The PDK used here is ASAP7 with modified .lib files: the timing, capacitance and power values were changed, while the .lef, .gds and wire RC files are unchanged. All results below are for the modified .lib, and differ from what the original PDK gives.

### config.mk
export PLATFORM = asap7
export DESIGN_NAME = fractal_sync_root_rsp
export DESIGN_NICKNAME = d
export VERILOG_FILES = /design/src/rtl/fractal_sync_root_rsp.sv
export SDC_FILE = /design/constraint.sdc
export NUM_CORES = 1
export LEC_CHECK = 0
export BC_NLDM_LIB_FILES = /design/modified/asap7sc7p5t_AO_RVT_FF_nldm_211120.lib /design/modified/asap7sc7p5t_INVBUF_RVT_FF_nldm_220122.lib /design/modified/asap7sc7p5t_OA_RVT_FF_nldm_211120.lib /design/modified/asap7sc7p5t_SIMPLE_RVT_FF_nldm_211120.lib /design/modified/asap7sc7p5t_SEQ_RVT_FF_nldm_220123.lib
export BUFFER_PORTS_ARGS = -buffer_cell BUFx4_ASAP7_75t_R
export CAP_MARGIN = 40
export CORE_MARGIN = 2
export CORE_UTILIZATION = 35
export CORNER = BC
export CTS_CLUSTER_SIZE = 40
export DETAILED_ROUTE_END_ITERATION = 10
export GPL_TIMING_DRIVEN = 1
export PLACE_DENSITY = 0.64
export SETUP_SLACK_MARGIN = 50.0
export SYNTH_ARGS = -nofsm -noshare
export SYNTH_HDL_FRONTEND = slang
export SYNTH_SLANG_ARGS = --single-unit
### constraint.sdc
# times in ps, capacitances in fF
create_clock -name clk_i -period 200 [get_ports clk_i]
set_input_delay 30 -clock clk_i [delete_from_list [all_inputs] [get_ports clk_i]]
set_output_delay 30 -clock clk_i [all_outputs]
set_load 1 [all_outputs]
### src/rtl/fractal_sync_root_rsp.sv
`default_nettype none
// ============================================================================
// fractal_sync_root_rsp: buffers sync requests from the tree root and answers
// each with a wake (level, id) or error pulse. Optional: FRACTAL_SYNC_ROOT_RSP_STATS_EN
// Revision: 1.0
// ============================================================================
module fractal_sync_root_rsp #(
    parameter int AGGR_WIDTH  = 5,
    parameter int LVL_WIDTH   = 3,
    parameter int ID_WIDTH    = 5,
    parameter int LVL_OFFSET  = 0,
    parameter int FIFO_DEPTH  = 4,
    parameter int RSP_LATENCY = 0
) (
    input  logic                  clk_i,
    input  logic                  rst_i,
    input  logic                  req_sync_i,
    input  logic [AGGR_WIDTH-1:0] req_aggr_i,
    input  logic [ID_WIDTH-1:0]   req_id_i,
    output logic                  rsp_wake_o,
    output logic [LVL_WIDTH-1:0]  rsp_lvl_o,
    output logic [ID_WIDTH-1:0]   rsp_id_o,
    output logic                  rsp_error_o,
    output logic                  overflow_o
`ifdef FRACTAL_SYNC_ROOT_RSP_STATS_EN
    ,
    output logic [15:0]           wake_cnt_o,
    output logic [15:0]           err_cnt_o
`endif
);

    localparam int ENTRY_W = AGGR_WIDTH + ID_WIDTH;
    localparam int PTR_W   = (FIFO_DEPTH > 1) ? $clog2(FIFO_DEPTH) : 1;
    localparam int OCC_W   = $clog2(FIFO_DEPTH + 1);
    localparam int LAT_W   = (RSP_LATENCY > 0) ? $clog2(RSP_LATENCY + 1) : 1;
    localparam logic [PTR_W-1:0] LAST_PTR = PTR_W'(FIFO_DEPTH - 1);
    localparam logic [OCC_W-1:0] FULL_OCC = OCC_W'(FIFO_DEPTH);
    localparam logic [LAT_W-1:0] LAT_LOAD = LAT_W'(RSP_LATENCY);

    typedef enum logic [1:0] {
        IDLE = 2'd0,
        WAIT = 2'd1,
        RESP = 2'd2
    } state_t;

    state_t                state;
    logic [ENTRY_W-1:0]    mem [FIFO_DEPTH];
    logic [PTR_W-1:0]      wr_ptr;
    logic [PTR_W-1:0]      rd_ptr;
    logic [OCC_W-1:0]      occ;
    logic [LAT_W-1:0]      cnt;
    logic [AGGR_WIDTH-1:0] held_aggr;
    logic [ID_WIDTH-1:0]   held_id;
    logic                  wake_q;
    logic                  err_q;
    logic [LVL_WIDTH-1:0]  lvl_q;
    logic [ID_WIDTH-1:0]   id_q;
    logic                  overflow_q;
    logic [LVL_WIDTH-1:0]  lvl;
    logic [ENTRY_W-1:0]    head;
    logic                  empty;
    logic                  full;
    logic                  pop;
    logic                  push;
    logic                  drop;

    assign head  = mem[rd_ptr];
    assign empty = (occ == '0);
    assign full  = (occ == FULL_OCC);
    assign pop   = ((state == IDLE) || (state == RESP)) && !empty;
    // A pop in the same cycle frees the slot, so a full FIFO can still accept.
    assign push  = req_sync_i && (!full || pop);
    assign drop  = req_sync_i && full && !pop;

    always_comb begin
        lvl = '0;
        for (int i = 0; i < AGGR_WIDTH; i++) begin
            if (held_aggr[i]) lvl = LVL_WIDTH'(i + 1 + LVL_OFFSET);
        end
    end

    always_ff @(posedge clk_i) begin
        if (rst_i) begin
            wr_ptr     <= '0;
            rd_ptr     <= '0;
            occ        <= '0;
            overflow_q <= 1'b0;
        end else begin
            if (push) begin
                mem[wr_ptr] <= {req_aggr_i, req_id_i};
                wr_ptr      <= (wr_ptr == LAST_PTR) ? '0 : wr_ptr + 1'b1;
            end
            if (pop) rd_ptr <= (rd_ptr == LAST_PTR) ? '0 : rd_ptr + 1'b1;
            if (push && !pop) occ <= occ + 1'b1;
            else if (pop && !push) occ <= occ - 1'b1;
            if (drop) overflow_q <= 1'b1;
        end
    end

    always_ff @(posedge clk_i) begin
        if (rst_i) begin
            state     <= IDLE;
            cnt       <= '0;
            held_aggr <= '0;
            held_id   <= '0;
            wake_q    <= 1'b0;
            err_q     <= 1'b0;
            lvl_q     <= '0;
            id_q      <= '0;
        end else begin
            wake_q <= 1'b0;
            err_q  <= 1'b0;
            lvl_q  <= '0;
            id_q   <= '0;
            case (state)
                IDLE, RESP: begin
                    if (!empty) begin
                        {held_aggr, held_id} <= head;
                        cnt                  <= LAT_LOAD;
                        state                <= WAIT;
                    end else begin
                        state <= IDLE;
                    end
                end
                WAIT: begin
                    if (cnt == '0) begin
                        state  <= RESP;
                        wake_q <= |held_aggr;
                        err_q  <= ~|held_aggr;
                        lvl_q  <= (|held_aggr) ? lvl : '0;
                        id_q   <= held_id;
                    end else begin
                        cnt <= cnt - 1'b1;
                    end
                end
                default: state <= IDLE;
            endcase
        end
    end

    // Outputs are forced low during reset so an in-flight response is aborted.
    assign rsp_wake_o  = wake_q & ~rst_i;
    assign rsp_error_o = err_q & ~rst_i;
    assign rsp_lvl_o   = lvl_q & {LVL_WIDTH{~rst_i}};
    assign rsp_id_o    = id_q & {ID_WIDTH{~rst_i}};
    assign overflow_o  = overflow_q & ~rst_i;

`ifdef FRACTAL_SYNC_ROOT_RSP_STATS_EN
    logic [15:0] wake_cnt;
    logic [15:0] err_cnt;
    logic [16:0] wake_sum;
    logic [16:0] err_sum;

    assign wake_sum = {1'b0, wake_cnt} + 17'(wake_q);
    assign err_sum  = {1'b0, err_cnt} + 17'(err_q) + 17'(drop);

    always_ff @(posedge clk_i) begin
        if (rst_i) begin
            wake_cnt <= '0;
            err_cnt  <= '0;
        end else begin
            wake_cnt <= wake_sum[16] ? 16'hFFFF : wake_sum[15:0];
            err_cnt  <= err_sum[16] ? 16'hFFFF : err_sum[15:0];
        end
    end

    assign wake_cnt_o = wake_cnt;
    assign err_cnt_o  = err_cnt;
`endif

endmodule
`default_nettype wire

### asap7_excerpts/config.mk
# Some lines of asap7/config.mk
# A value set with ?= is a default, which the design's own settings replace.
export DONT_USE_CELLS          = *x1p*_ASAP7* *xp*_ASAP7*
export DONT_USE_CELLS          += SDF* ICG*
export PLACE_DENSITY ?= 0.60
export MIN_ROUTING_LAYER       ?= M2
export MIN_CLK_ROUTING_LAYER   ?= M4
export MAX_ROUTING_LAYER       ?= M7
### asap7_excerpts/tech.lef
# Some lines of asap7/lef/asap7_tech_1x_201209.lef
LAYER M2
  TYPE ROUTING ;
  DIRECTION HORIZONTAL ;
  WIDTH 0.018 ;
  PITCH 0.045 0.036 ;
END M2
LAYER M3
  TYPE ROUTING ;
  DIRECTION VERTICAL ;
  PITCH 0.036 ;
  WIDTH 0.018 ;
END M3
LAYER M4
  TYPE ROUTING ;
  DIRECTION HORIZONTAL ;
  PITCH 0.048 ;
  WIDTH 0.024 ;
END M4
LAYER M5
  TYPE ROUTING ;
  DIRECTION VERTICAL ;
  PITCH 0.048 ;
  WIDTH 0.024 ;
END M5
LAYER M6
  TYPE ROUTING ;
  DIRECTION HORIZONTAL ;
  PITCH 0.064 ;
  WIDTH 0.032 ;
END M6
LAYER M7
  TYPE ROUTING ;
  DIRECTION VERTICAL ;
  PITCH 0.064 ;
  WIDTH 0.032 ;
  TYPE ROUTING ;
  DIRECTION VERTICAL ;
END M7
# Some lines of asap7/lef/asap7sc7p5t_28_R_1x_220121a.lef
SITE asap7sc7p5t
  CLASS CORE ;
  SIZE 0.054 BY 0.270 ;
END asap7sc7p5t
### asap7_excerpts/setRC.tcl
# Some lines of asap7/setRC.tcl
# Resistance in kohm and capacitance in fF, per um of wire. Final timing uses extracted values instead.
set_layer_rc -layer M2 -resistance 4.62311E-02 -capacitance 1.84542E-01
set_layer_rc -layer M3 -resistance 3.63251E-02 -capacitance 1.53955E-01
set_layer_rc -layer M4 -resistance 2.03083E-02 -capacitance 1.89434E-01
set_layer_rc -layer M5 -resistance 1.93005E-02 -capacitance 1.71593E-01
set_layer_rc -layer M6 -resistance 1.18619E-02 -capacitance 1.76146E-01
set_layer_rc -layer M7 -resistance 1.25311E-02 -capacitance 1.47030E-01
set_wire_rc -signal -resistance 3.23151E-02 -capacitance 1.73323E-01
set_wire_rc -clock -resistance 5.13971E-02 -capacitance 1.44549E-01
### asap7_excerpts/modified/cells.lib
/* modified .lib: these are not the original PDK's values */
/* Excerpt of the modified library that the flow read. Cells: for some kinds of gate, the type with
   the most total area after synthesis of run 1. It also covers part of the worst setup path after
   synthesis of run 1. Some of that path's arcs have their delay table, with only the index points
   near the path's slews and loads. Where several tables fit an arc's edges, the slowest sets its
   delay; tables that set no delay on this path are left out. The other tables are samples, cut to
   their first index points. All files have the units and conditions of the first. Other cells,
   attributes and tables are omitted. */
/* /design/modified/asap7sc7p5t_AO_RVT_FF_nldm_211120.lib (modified) */
library (asap7sc7p5t_AO_RVT_FF_nldm_211120) {
  delay_model : table_lookup;
  capacitive_load_unit (1,ff);
  leakage_power_unit : "1pW";
  time_unit : "1ps";
  voltage_unit : "1V";
  nom_voltage : 0.77;
  lu_table_template (delay_template_7x7_x1) {
    variable_1 : input_net_transition;
    variable_2 : total_output_net_capacitance;
  }
  cell (AO21x2_ASAP7_75t_R) {
    area : 0.10206;
    leakage_power () {
      value : 127.358;
    }
    pin (Y) {
      direction : output;
      function : "(A1 * A2) + (B)";
    }
    pin (A1) {
      direction : input;
      capacitance : 0.718777;
    }
    pin (A2) {
      direction : input;
      capacitance : 0.737247;
    }
    pin (B) {
      direction : input;
      capacitance : 0.737541;
    }
  }
  cell (AOI21x1_ASAP7_75t_R) {
    area : 0.11664;
    pin (Y) {
      direction : output;
      function : "(!A1 * !B) + (!A2 * !B)";
      timing () {
        related_pin : "A2";
        timing_sense : negative_unate;
        timing_type : combinational;
        cell_rise (delay_template_7x7_x1) {
          index_1 ("5, 10, 20");
          index_2 ("0.36, 0.72");
          values ( \
            "3.77285, 4.31829", \
            "4.42636, 5.00201", \
            "5.35511, 6.03316" \
          );
        }
      }
    }
    pin (A1) {
      direction : input;
      capacitance : 1.43816;
    }
    pin (A2) {
      direction : input;
      capacitance : 1.26413;
    }
    pin (B) {
      direction : input;
      capacitance : 1.44028;
    }
  }
}
/* /design/modified/asap7sc7p5t_INVBUF_RVT_FF_nldm_220122.lib (modified) */
library (asap7sc7p5t_INVBUF_RVT_FF_nldm_211120) {
  lu_table_template (delay_template_7x7_x1) {
    variable_1 : input_net_transition;
    variable_2 : total_output_net_capacitance;
  }
  cell (BUFx6f_ASAP7_75t_R) {
    area : 0.1458;
    leakage_power () {
      value : 456.627;
    }
    pin (Y) {
      direction : output;
      function : "A";
      timing () {
        related_pin : "A";
        timing_sense : positive_unate;
        timing_type : combinational;
        cell_rise (delay_template_7x7_x1) {
          index_1 ("5, 10, 20, 40, 80");
          index_2 ("2.88, 5.76");
          values ( \
            "10.956, 12.6207", \
            "12.5001, 14.1564", \
            "14.9846, 16.6601", \
            "18.3883, 20.1108", \
            "22.8025, 24.6272" \
          );
        }
      }
    }
    pin (A) {
      direction : input;
      capacitance : 0.986538;
    }
  }
  cell (INVx1_ASAP7_75t_R) {
    area : 0.04374;
    leakage_power () {
      value : 57.4045;
    }
    pin (Y) {
      direction : output;
      function : "!A";
      timing () {
        related_pin : "A";
        timing_sense : negative_unate;
        timing_type : combinational;
        cell_fall (delay_template_7x7_x1) {
          index_1 ("20, 40");
          index_2 ("0.72, 1.44");
          values ( \
            "4.2416, 5.79131", \
            "5.33008, 7.41952" \
          );
        }
      }
    }
    pin (A) {
      direction : input;
      capacitance : 0.615344;
    }
  }
}
/* /design/modified/asap7sc7p5t_OA_RVT_FF_nldm_211120.lib (modified) */
library (asap7sc7p5t_OA_RVT_FF_nldm_211120) {
  lu_table_template (delay_template_7x7_x1) {
    variable_1 : input_net_transition;
    variable_2 : total_output_net_capacitance;
  }
  cell (OA21x2_ASAP7_75t_R) {
    area : 0.10206;
    leakage_power () {
      value : 113.657;
    }
    pin (Y) {
      direction : output;
      function : "(A1 * B) + (A2 * B)";
      timing () {
        related_pin : "A2";
        timing_sense : positive_unate;
        timing_type : combinational;
        cell_rise (delay_template_7x7_x1) {
          index_1 ("5, 10");
          index_2 ("5.76, 11.52");
          values ( \
            "18.1423, 24.6517", \
            "19.2681, 25.7872" \
          );
        }
      }
    }
    pin (A1) {
      direction : input;
      capacitance : 0.593623;
    }
    pin (A2) {
      direction : input;
      capacitance : 0.62255;
    }
    pin (B) {
      direction : input;
      capacitance : 0.610868;
    }
  }
}
/* /design/modified/asap7sc7p5t_SIMPLE_RVT_FF_nldm_211120.lib (modified) */
library (asap7sc7p5t_SIMPLE_RVT_FF_nldm_250407) {
  lu_table_template (delay_template_7x7) {
    variable_1 : input_net_transition;
    variable_2 : total_output_net_capacitance;
  }
  power_lut_template (power_template_7x7) {
    variable_1 : input_transition_time;
    variable_2 : total_output_net_capacitance;
  }
  cell (AND3x1_ASAP7_75t_R) {
    area : 0.08748;
    cell_leakage_power : 117.358;
    leakage_power () {
      value : 117.358;
    }
    pin (Y) {
      direction : output;
      function : "(A * B * C)";
      timing () {
        related_pin : "C";
        timing_sense : positive_unate;
        timing_type : combinational;
        cell_fall (delay_template_7x7) {
          index_1 ("5, 10");
          index_2 ("1.44, 2.88");
          values ( \
            "7.89131, 9.97436", \
            "8.88168, 10.9691" \
          );
        }
      }
      internal_power () {
        related_pin : "C";
        rise_power (power_template_7x7) {
          index_1 ("5, 10, 20");
          index_2 ("0.72, 1.44, 2.88");
          values ( \
            "0.344019, 0.353361, 0.364635", \
            "0.333875, 0.343116, 0.354425", \
            "0.324463, 0.330509, 0.340583" \
          );
        }
      }
    }
    pin (A) {
      direction : input;
      capacitance : 0.529191;
    }
    pin (B) {
      direction : input;
      capacitance : 0.496082;
    }
    pin (C) {
      direction : input;
      capacitance : 0.522788;
    }
  }
  cell (FAx1_ASAP7_75t_R) {
    area : 0.20412;
    cell_leakage_power : 161.427;
    leakage_power () {
      value : 161.427;
    }
    pin (CON) {
      direction : output;
      function : "(!A * !B) + (!A * !CI) + (!B * !CI)";
      timing () {
        related_pin : "CI";
        timing_sense : negative_unate;
        timing_type : combinational;
        when : "(!A * B)";
        cell_rise (delay_template_7x7) {
          index_1 ("5, 10, 20, 40");
          index_2 ("0.72, 1.44, 2.88");
          values ( \
            "8.62387, 11.1085, 15.954", \
            "9.53613, 12.0368, 16.9172", \
            "11.5084, 13.9979, 18.8833", \
            "14.7441, 17.7713, 22.9473" \
          );
        }
      }
    }
    pin (SN) {
      direction : output;
      function : "(A * B * !CI) + (A * !B * CI) + (!A * B * CI) + (!A * !B * !CI)";
    }
    pin (A) {
      direction : input;
      capacitance : 1.69592;
    }
    pin (B) {
      direction : input;
      capacitance : 1.86084;
    }
    pin (CI) {
      direction : input;
      capacitance : 1.37057;
    }
  }
  cell (NAND2x1_ASAP7_75t_R) {
    area : 0.08748;
    cell_leakage_power : 70.1019;
    leakage_power () {
      value : 70.1019;
    }
    pin (Y) {
      direction : output;
      function : "(!A) + (!B)";
      timing () {
        related_pin : "B";
        timing_sense : negative_unate;
        timing_type : combinational;
        cell_fall (delay_template_7x7) {
          index_1 ("5, 10");
          index_2 ("0.72, 1.44");
          values ( \
            "5.18121, 6.74183", \
            "6.33889, 8.20779" \
          );
        }
      }
      internal_power () {
        related_pin : "B";
        rise_power (power_template_7x7) {
          index_1 ("5, 10");
          index_2 ("0.72, 1.44");
          values ( \
            "0.277121, 0.302983", \
            "0.252751, 0.275189" \
          );
        }
      }
    }
    pin (A) {
      direction : input;
      capacitance : 0.949502;
    }
    pin (B) {
      direction : input;
      capacitance : 0.950884;
    }
  }
  cell (NOR2x1_ASAP7_75t_R) {
    area : 0.08748;
    cell_leakage_power : 48.1665;
    leakage_power () {
      value : 48.1665;
    }
    pin (Y) {
      direction : output;
      function : "(!A * !B)";
      timing () {
        related_pin : "A";
        timing_sense : negative_unate;
        timing_type : combinational;
        cell_rise (delay_template_7x7) {
          index_1 ("5, 10");
          index_2 ("0.72, 1.44, 2.88");
          values ( \
            "3.70679, 4.73882, 6.75734", \
            "4.37261, 5.43758, 7.4662" \
          );
        }
      }
    }
    pin (A) {
      direction : input;
      capacitance : 0.904235;
    }
    pin (B) {
      direction : input;
      capacitance : 0.916478;
    }
  }
  cell (OR2x2_ASAP7_75t_R) {
    area : 0.08748;
    pin (Y) {
      direction : output;
      function : "(A) + (B)";
      timing () {
        related_pin : "A";
        timing_sense : positive_unate;
        timing_type : combinational;
        cell_rise (delay_template_7x7) {
          index_1 ("5, 10");
          index_2 ("1.44, 2.88");
          values ( \
            "12.1411, 14.1431", \
            "13.4677, 15.4646" \
          );
        }
      }
    }
    pin (A) {
      direction : input;
      capacitance : 0.424848;
    }
    pin (B) {
      direction : input;
      capacitance : 0.423311;
    }
  }
  cell (OR3x1_ASAP7_75t_R) {
    area : 0.08748;
    cell_leakage_power : 126.684;
    leakage_power () {
      value : 126.684;
    }
    pin (Y) {
      direction : output;
      function : "(A) + (B) + (C)";
    }
    pin (A) {
      direction : input;
      capacitance : 0.483734;
    }
    pin (B) {
      direction : input;
      capacitance : 0.453758;
    }
    pin (C) {
      direction : input;
      capacitance : 0.478238;
    }
  }
  cell (XNOR2x2_ASAP7_75t_R) {
    area : 0.16038;
    cell_leakage_power : 132.754;
    leakage_power () {
      value : 132.754;
    }
    pin (Y) {
      direction : output;
      function : "(A * B) + (!A * !B)";
      timing () {
        related_pin : "A";
        timing_sense : non_unate;
        timing_type : combinational;
        cell_rise (delay_template_7x7) {
          index_1 ("5, 10, 20");
          index_2 ("1.44, 2.88, 5.76");
          values ( \
            "11.4044, 12.6515, 14.8904", \
            "12.0399, 13.2899, 15.5266", \
            "13.1521, 14.4005, 16.643" \
          );
        }
      }
    }
    pin (A) {
      direction : input;
      capacitance : 1.02813;
    }
    pin (B) {
      direction : input;
      capacitance : 0.963623;
    }
  }
}
/* /design/modified/asap7sc7p5t_SEQ_RVT_FF_nldm_220123.lib (modified) */
library (asap7sc7p5t_SEQ_RVT_FF_nldm_220123) {
  lu_table_template (delay_template_7x7) {
    variable_1 : input_net_transition;
    variable_2 : total_output_net_capacitance;
  }
  power_lut_template (passive_power_template_7x1) {
    variable_1 : input_transition_time;
  }
  cell (DFFHQNx1_ASAP7_75t_R) {
    area : 0.2916;
    leakage_power () {
      value : 158.233;
    }
    pin (QN) {
      direction : output;
      function : "IQN";
      timing () {
        related_pin : "CLK";
        timing_sense : non_unate;
        timing_type : rising_edge;
        cell_rise (delay_template_7x7) {
          index_1 ("5, 10");
          index_2 ("0.72, 1.44, 2.88");
          values ( \
            "23.6284, 25.9603, 29.773", \
            "24.7295, 27.0335, 30.8505" \
          );
        }
      }
    }
    pin (CLK) {
      direction : input;
      capacitance : 0.428048;
      internal_power () {
        when : "(!D * !QN)";
        fall_power (passive_power_template_7x1) {
          index_1 ("5, 10");
          values ( \
            "0.715339, 0.709565" \
          );
        }
      }
    }
    pin (D) {
      direction : input;
      capacitance : 0.509507;
    }
    ff (IQN,IQNN) {
      clocked_on : "CLK";
      next_state : "!D";
    }
  }
}
# results with the modified .lib
# ---- Cells and area after synthesis of run 1, for the excerpt's cell types
# lib_cell count area_um2
set synth_cells_by_type {}
lappend synth_cells_by_type {DFFHQNx1 70 20.412}
lappend synth_cells_by_type {NAND2x1 45 3.937}
lappend synth_cells_by_type {AND3x1 37 3.237}
lappend synth_cells_by_type {OA21x2 24 2.449}
lappend synth_cells_by_type {INVx1 51 2.231}
lappend synth_cells_by_type {OR3x1 25 2.187}
lappend synth_cells_by_type {AO21x2 19 1.939}
lappend synth_cells_by_type {NOR2x1 21 1.837}
lappend synth_cells_by_type {BUFx6f 10 1.458}
lappend synth_cells_by_type {AOI21x1 4 0.467}
lappend synth_cells_by_type {XNOR2x2 2 0.321}
lappend synth_cells_by_type {FAx1 1 0.204}
lappend synth_cells_by_type {OR2x2 2 0.175}
lappend synth_cells_by_type {{other types (17)} 59 6.517}
lappend synth_cells_by_type {{all cells} 370 47.370}

# ---- Worst setup path after synthesis of run 1, arc by arc
# Ideal clock, no wire load.
dict set report synth_launch {
  path_type {reg-to-reg}
  launch_clk_at_ps 0.0
}
# lib_cell pins edge_in_out input_transition_ps fanout load_fF arc_delay_ps
set synth_arcs {}
lappend synth_arcs {DFFHQNx1 {CLK to QN} {rise to rise} 0.0 1 0.99 23.4}
lappend synth_arcs {BUFx6f {A to Y} {rise to rise} 10.1 6 4.83 13.6}
lappend synth_arcs {OR2x2 {A to Y} {rise to rise} 8.0 2 1.09 12.5}
lappend synth_arcs {OA21x2 {A2 to Y} {rise to rise} 5.9 6 7.13 19.9}
lappend synth_arcs {BUFx6f {A to Y} {rise to rise} 20.7 10 5.41 16.6}
lappend synth_arcs {NAND2x1 {B to Y} {rise to fall} 9.0 1 1.37 7.7}
lappend synth_arcs {FAx1 {CI to CON} {fall to rise} 11.3 4 2.16 14.7}
lappend synth_arcs {INVx1 {A to Y} {rise to fall} 25.7 1 0.51 4.1}
lappend synth_arcs {AND3x1 {C to Y} {fall to fall} 4.8 2 1.76 8.3}
lappend synth_arcs {OA33x2 {B1 to Y} {fall to fall} 6.5 1 1.26 21.3}
lappend synth_arcs {AOI21x1 {A2 to Y} {fall to rise} 9.5 1 0.51 4.6}
dict set report synth_capture {
  t_arrival_ps 146.7
  required_time_ps 189.5
  setup_slack_ps 42.9
}

# results with the modified .lib
==> results.py, run 1 <==
metrics = {
    "synth": {
        "ys_ff_latch": 70,
        "synthCells": 370,
        "yosysSeqAreaShare_pct": 43.1,
        "syn_avg_cell_area_um2": 0.128,
        "synthArstFlopShare_pct": 0,
        "dominantRegCellSynth": "DFFHQNx1",
        "yosys_warnings": 1,
        "ys_types": 30,
        "syn_nets": 384,
        "netlist_area_um2": 47.4,
    },
    "layout": {
        "num-nets-final": 396,
        "drive_above_1_share_pct": 31.7,
        "area_growth_pct": 7.76,
        "stdcell_count": 469,
        "diodes": 0,
    },
    "floorplanning": {
        "initial_utilization_pct": 36.1,
        "die_h_um": 15.6,
        "rows": 42,
        "io-pin-count": 24,
        "die_w_um": 15.6,
        "core_area_um2": 131,
        "dieArea_um2": 244,
    },
    "route": {
        "drt_iter0_drc": 37,
        "vias_per_cell": 6.25,
        "first_pass_iters": 3,
        "wire_per_inst_um": 1.75,
        "routed_wl_um": 820,
        "ant_nets": 0,
        "remaining_drc_errors": 0,
        "num_vias": 2932,
    },
    "power": {
        "vdd_drop_max_mv": 8.03,
        "p_per_area_mw_per_mm2": 40800,
        "totalPowerFinal_mw": 2.08,
        "leakage_nw": 37.9,
    },
    "global_routing": {
        "grt_pass1_vias": 2673,
        "grt_max_degree": 43,
        "track_usage_pct": 4.16,
        "gr-total-overflow": 0,
        "grt_pass1_wl_um": 1300,
    },
    "setup_path": {
        "arrival_ps": 182,
        "start_kind": "register",
        "rrSetupSlack_ps": 54,
        "required_ps": 237,
        "cp-end-kind": "register",
        "crit_type": "register to register",
        "path_max_fanout": 12,
    },
    "clocking": {
        "clock-root-buffer": "BUFx4",
        "postCtsSetupRepairBufs": 0,
        "ctsHoldBuffers": 0,
        "cts.clk_slew.worst_paths_ps": 14,
        "cts_tree": "done",
        "clock_sinks": 70,
        "insertion_delay_ps": 43,
        "cts_buffer_depth": 2,
        "cts_buffers": 9,
        "htree_levels": 3,
    },
    "timing": {
        "relSlewSlack_pct": 69.2,
        "slew_violations": 0,
        "finalCritPeriodShare_pct": 72.8,
        "finalHoldViolCount": 0,
        "rsz0062_at_grt": "false",
        "clock.fmax_ghz": 6.87,
        "post-route-min-period_ps": 146,
        "tns_ps": 0,
        "worstMarginPinSlew_ps": 98.6,
        "finalSetupViolations": 0,
        "fin_skew_ps": 2.28,
    },
    "run": {
        "max-cap-violations": 0,
    },
    "place": {
        "gp_congestion": 0.535,
        "dpl.cell_count": 454,
        "portBuffers": 23,
        "dp.final_hpwl_um": 567,
    },
    "outcome": {
        "status": "finished, final reports clean",
    },
    "min_path": {
        "min_path_type": "input port to register",
    },
}
==> cells in the mapped netlist, types with 4 or more instances <==
master | count | area share (%)
BUFx2 | 8 | 1.2
AND2x2 | 4 | 0.74
DFFHQNx1 | 70 | 43
NOR2x1 | 21 | 3.9
INVx1 | 51 | 4.7
OA21x2 | 24 | 5.2
OR3x1 | 25 | 4.6
AO21x2 | 19 | 4.1
AO21x1 | 4 | 0.74
OA211x2 | 20 | 4.9
NAND2x1 | 45 | 8.3
BUFx6f | 10 | 3.1
AOI21x1 | 4 | 0.98
BUFx3 | 7 | 1.3
AND3x1 | 37 | 6.8
==> cell usage in the layout (no fill, tap or decap), types with 19 or more instances in the layout <==
cell	instances
NAND2x1	44
INVx1	51
OR3x1	25
OA211x2	20
AO21x2	19
NOR2x1	21
AND3x1	37
OA21x2	24
DFFHQNx1	68
BUFx4	32
==> final timing paths <==
check | startpoint | to | cells after the start
hold reg to reg | held_id[3] | id_q[3] | 1
hold / removal | rst_i | overflow_q | 2
setup reg to reg | occ[0] | occ[2] | 8
setup / recovery | occ[0] | occ[2] | 8
==> flip-flops by register name, indices dropped and copies added (netlist names) <==
| name | flops |
|---|---|
| held_id | 5 |
| rd_ptr | 2 |
| held_aggr | 5 |
| lvl_q | 3 |
| id_q | 5 |
| err_q | 1 |
| occ | 3 |
| overflow_q | 1 |
| mem | 40 |
| wr_ptr | 2 |
| state | 2 |
| wake_q | 1 |
==> worst max-delay path, cell delays in order (launching register included) <==
cell	delay (ps)
DFFHQNx1	29
NAND2x1	17
OA21x2	28
NAND2x2	9
FAx1	17
INVx1	5
AND3x1	8
OA33x2	21
AOI21x1	4
==> metal layers <==
| metal | wire length [µm] | vias to the layer above | GRT usage (%) |
|---|---|---|---|
| M1 | - | 1229 | - |
| M4 | 74 | 20 | 1.85 |
| M7 | 0 | - | 0 |
| M2 | 355 | 1557 | 9.54 |
| M6 | 0 | 0 | 0 |
| M5 | 28 | 0 | 1.48 |
| M3 | 361 | 126 | 7.54 |
==> cells by family (layout without fill, tap and decap cells) <==
family	after synthesis	in the layout	synth area share (%)
buffers and inverters	78	92	11.0
adders and majority gates	1	1	0.431
DFF	70	70	43.1
and+or+nand+nor	141	142	26.7
xor gates and xnor gates	3	3	1.02
AOI/OAI and AO/OA	77	77	17.8
==> layout make-up <==
type                       instances  area, µm²
fill                             648       80.0
sequential                        70       20.4
inverter                          52       2.29
timing repair buffer              26       2.61
clock inverter                     2      0.117
multi-input combinational        223       22.0
tap                               84       2.45
clock buffer                      12       1.18
==> power breakdown <==
| group | total, mW | switching, mW | internal (mW) |
|---|---|---|---|
| sequential | 0.978 | 0.126 | 0.852 |
| clock | 0.253 | 0.149 | 0.104 |
| combinational | 0.853 | 0.391 | 0.462 |
| total | 2.08 | 0.667 | 1.42 |
==> what timing repair did <==
action	4_1_cts	5_1_grt
setup endpoints to repair	0	11
hold endpoints to repair	0	0
gates resized for setup	0	3
==> per-stage QoR <==
stage	util [%]	instance area (µm²)	worst slack [ps]	hold slack, ps
finish	39.0	51.0	54.4	8.02
global route	39.0	51.0	50.1	6.77
CTS	38.8	50.9	52.2	7.22
detailed placement	37.8	49.6	46.2	23.4
global placement	37.8	49.6	47.6	23.4
floorplan	-	47.4	44.5	22.8
Note: power is estimated with default switching activity, not from simulation.
==> inputs of run 2 (changes only) <==
==> constraint.sdc (replaced) <==
# times in ps, capacitances in fF
create_clock -name clk_i -period 140 [get_ports clk_i]
set_input_delay 21 -clock clk_i [delete_from_list [all_inputs] [get_ports clk_i]]
set_output_delay 21 -clock clk_i [all_outputs]
set_load 1 [all_outputs]
# results with the modified .lib
==> results.py, run 2 (synthesis results as in run 1) <==
metrics = {
    "outcome": {
        "status": "finished, final reports clean",
    },
    "layout": {
        "diodes": 0,
        "num-nets-final": 444,
        "fillers": 616,
        "multi_input_area_um2": 24.3,
        "largest_reg_flops": 40,
        "final_common_cell": "DFFHQNx1",
        "regArea_um2": 20.4,
        "area_growth_pct": 26.7,
        "top_register": "mem",
        "drive_above_1_share_pct": 48.3,
        "layout_common_cells": "68 x DFFHQNx1, 49 x INVx1, 37 x AND3x1, 35 x NAND2x2, 24 x OA21x2",
    },
    "floorplanning": {
        "dieArea_um2": 244,
        "core_area_um2": 131,
        "io-pin-count": 24,
        "die_h_um": 15.6,
        "initial_utilization_pct": 36.1,
        "die_w_um": 15.6,
        "rows": 42,
    },
    "clocking": {
        "clock_sinks": 70,
        "insertion_delay_ps": 44,
        "cts_tree": "done",
        "htree_levels": 3,
        "cts.clk_slew.worst_paths_ps": 15,
        "cts_buffer_depth": 2,
        "cts_buffers": 9,
        "clock-root-buffer": "BUFx4",
    },
    "run": {
        "max-cap-violations": 0,
    },
    "route": {
        "wl_m2_um": 385,
        "drt_iter0_drc": 56,
        "vias_per_cell": 6.21,
        "wl_m3_um": 435,
        "remaining_drc_errors": 0,
        "routed_wl_um": 925,
        "wl_m4_um": 79,
        "wire_per_inst_um": 1.78,
        "ant_nets": 0,
        "first_pass_iters": 3,
        "num_vias": 3225,
        "highest_layer": "M5",
    },
    "place": {
        "pre_cts_slack_ps": 1.46,
        "dp.final_hpwl_um": 574,
        "portBuffers": 23,
        "gp_congestion": 0.545,
    },
    "setup_path": {
        "cp-end-kind": "register",
        "arrival_ps": 167,
        "critical-path-top-delay-family": "compound AO/OA/AOI/OAI gates",
        "cpPeakStageDelay_ps": 30,
        "worst-path-buf-inv": 1,
        "path_max_fanout": 4,
        "crit_type": "register to register",
        "required_ps": 179,
        "worst_path_max_delay_cell": "DFFHQNx1",
        "start_kind": "register",
        "crit_path_cell_trace": "NAND2x1 > OA21x2 > NAND2x2 > FAx1 > INVx1 > AND3x1 > OA33x2 > AOI21x1",
    },
    "timing": {
        "fin_skew_ps": 2.79,
        "finalSetupViolations": 0,
        "rsz0062_at_grt": "true",
        "finalCritPeriodShare_pct": 91.8,
        "final.setup.worst_slack_ps": 11.5,
        "slew_violations": 0,
        "post-route-min-period_ps": 129,
        "relSlewSlack_pct": 85.9,
        "clock.fmax_ghz": 7.78,
        "worstMarginPinSlew_ps": 45.2,
        "finalHoldViolCount": 0,
    },
    "global_routing": {
        "grt_max_degree": 25,
        "track_usage_pct": 4.53,
        "grt_pass1_vias": 2999,
        "gr-total-overflow": 0,
        "grt_pass1_wl_um": 1430,
    },
    "power": {
        "totalPowerFinal_mw": 3.40,
        "p_per_area_mw_per_mm2": 56600,
        "vdd_drop_max_mv": 12.7,
        "leakage_nw": 56.5,
    },
    "min_path": {
        "min_path_type": "input port to register",
    },
}
run 2: cell count changes in the layout (fill, tap and decap cells not counted), sizes merged:
cell | before | now
AO21 | 23 | 24
BUF | 38 | 82
INV | 54 | 57
NAND2 | 48 | 49
NOR2 | 21 | 22
run 2: worst min-delay path: stages:
cell   delay (ps)
BUFx4          16
OR3x2          14
INVx2           3
run 2: area by class of cell:
| type | count | area share, % |
|---|---|---|
| inverter | 52 | 3.86 |
| multi-input combinational | 226 | 40.4 |
| tap | 84 | 4.08 |
| sequential | 70 | 34.0 |
| timing repair buffer | 71 | 15.0 |
| clock buffer | 11 | 1.92 |
| clock inverter | 5 | 0.656 |
run 2: per-layer routing:
layer | up-vias | track usage [%]
M1 | 1331 | -
M2 | 1721 | 10.2
M3 | 154 | 8.70
M4 | 19 | 1.46
M5 | 0 | 1.72
M6 | 0 | 0
M7 | - | 0
run 2: per-stage QoR:
stage	setup TNS [ps]	utilization, %	std cells	hold WS [ps]	instance area, µm²
2_1_floorplan	-25.2	-	370	22.8	49.8
3_3_place_gp	0	39.9	465	23.4	52.3
3_5_place_dp	0	39.9	465	23.3	52.3
4_1_cts	0	44.3	507	2.53	58.0
5_1_grt	0	45.8	519	3.07	60.0
6_report	0	45.8	519	4.63	60.0
run 2: report_power, final:
part	internal, mW	switching, mW	leakage, nW
Sequential	1.22	0.203	11.5
Clock	0.163	0.244	1.99
Combinational	0.903	0.669	43.0
run 2: worst paths after layout:
check             start       end  slack [ps]  cells past startpoint
min               rst_i  state[1]           5                      3
max reg2reg      occ[1]    occ[2]          11                      8
max              occ[1]    occ[2]          11                      8
min reg2reg  held_id[4]   id_q[4]          22                      1
run 2: timing repair:
action | in CTS | in global routing
resized for setup | 55 | 24
cloned | 7 | 3
hold buffers | 11 | 0
setup buffers | 8 | 9
endpoints found under the hold margin | 31 | 0
pin swaps | 14 | 15
setup endpoints to repair | 75 | 78
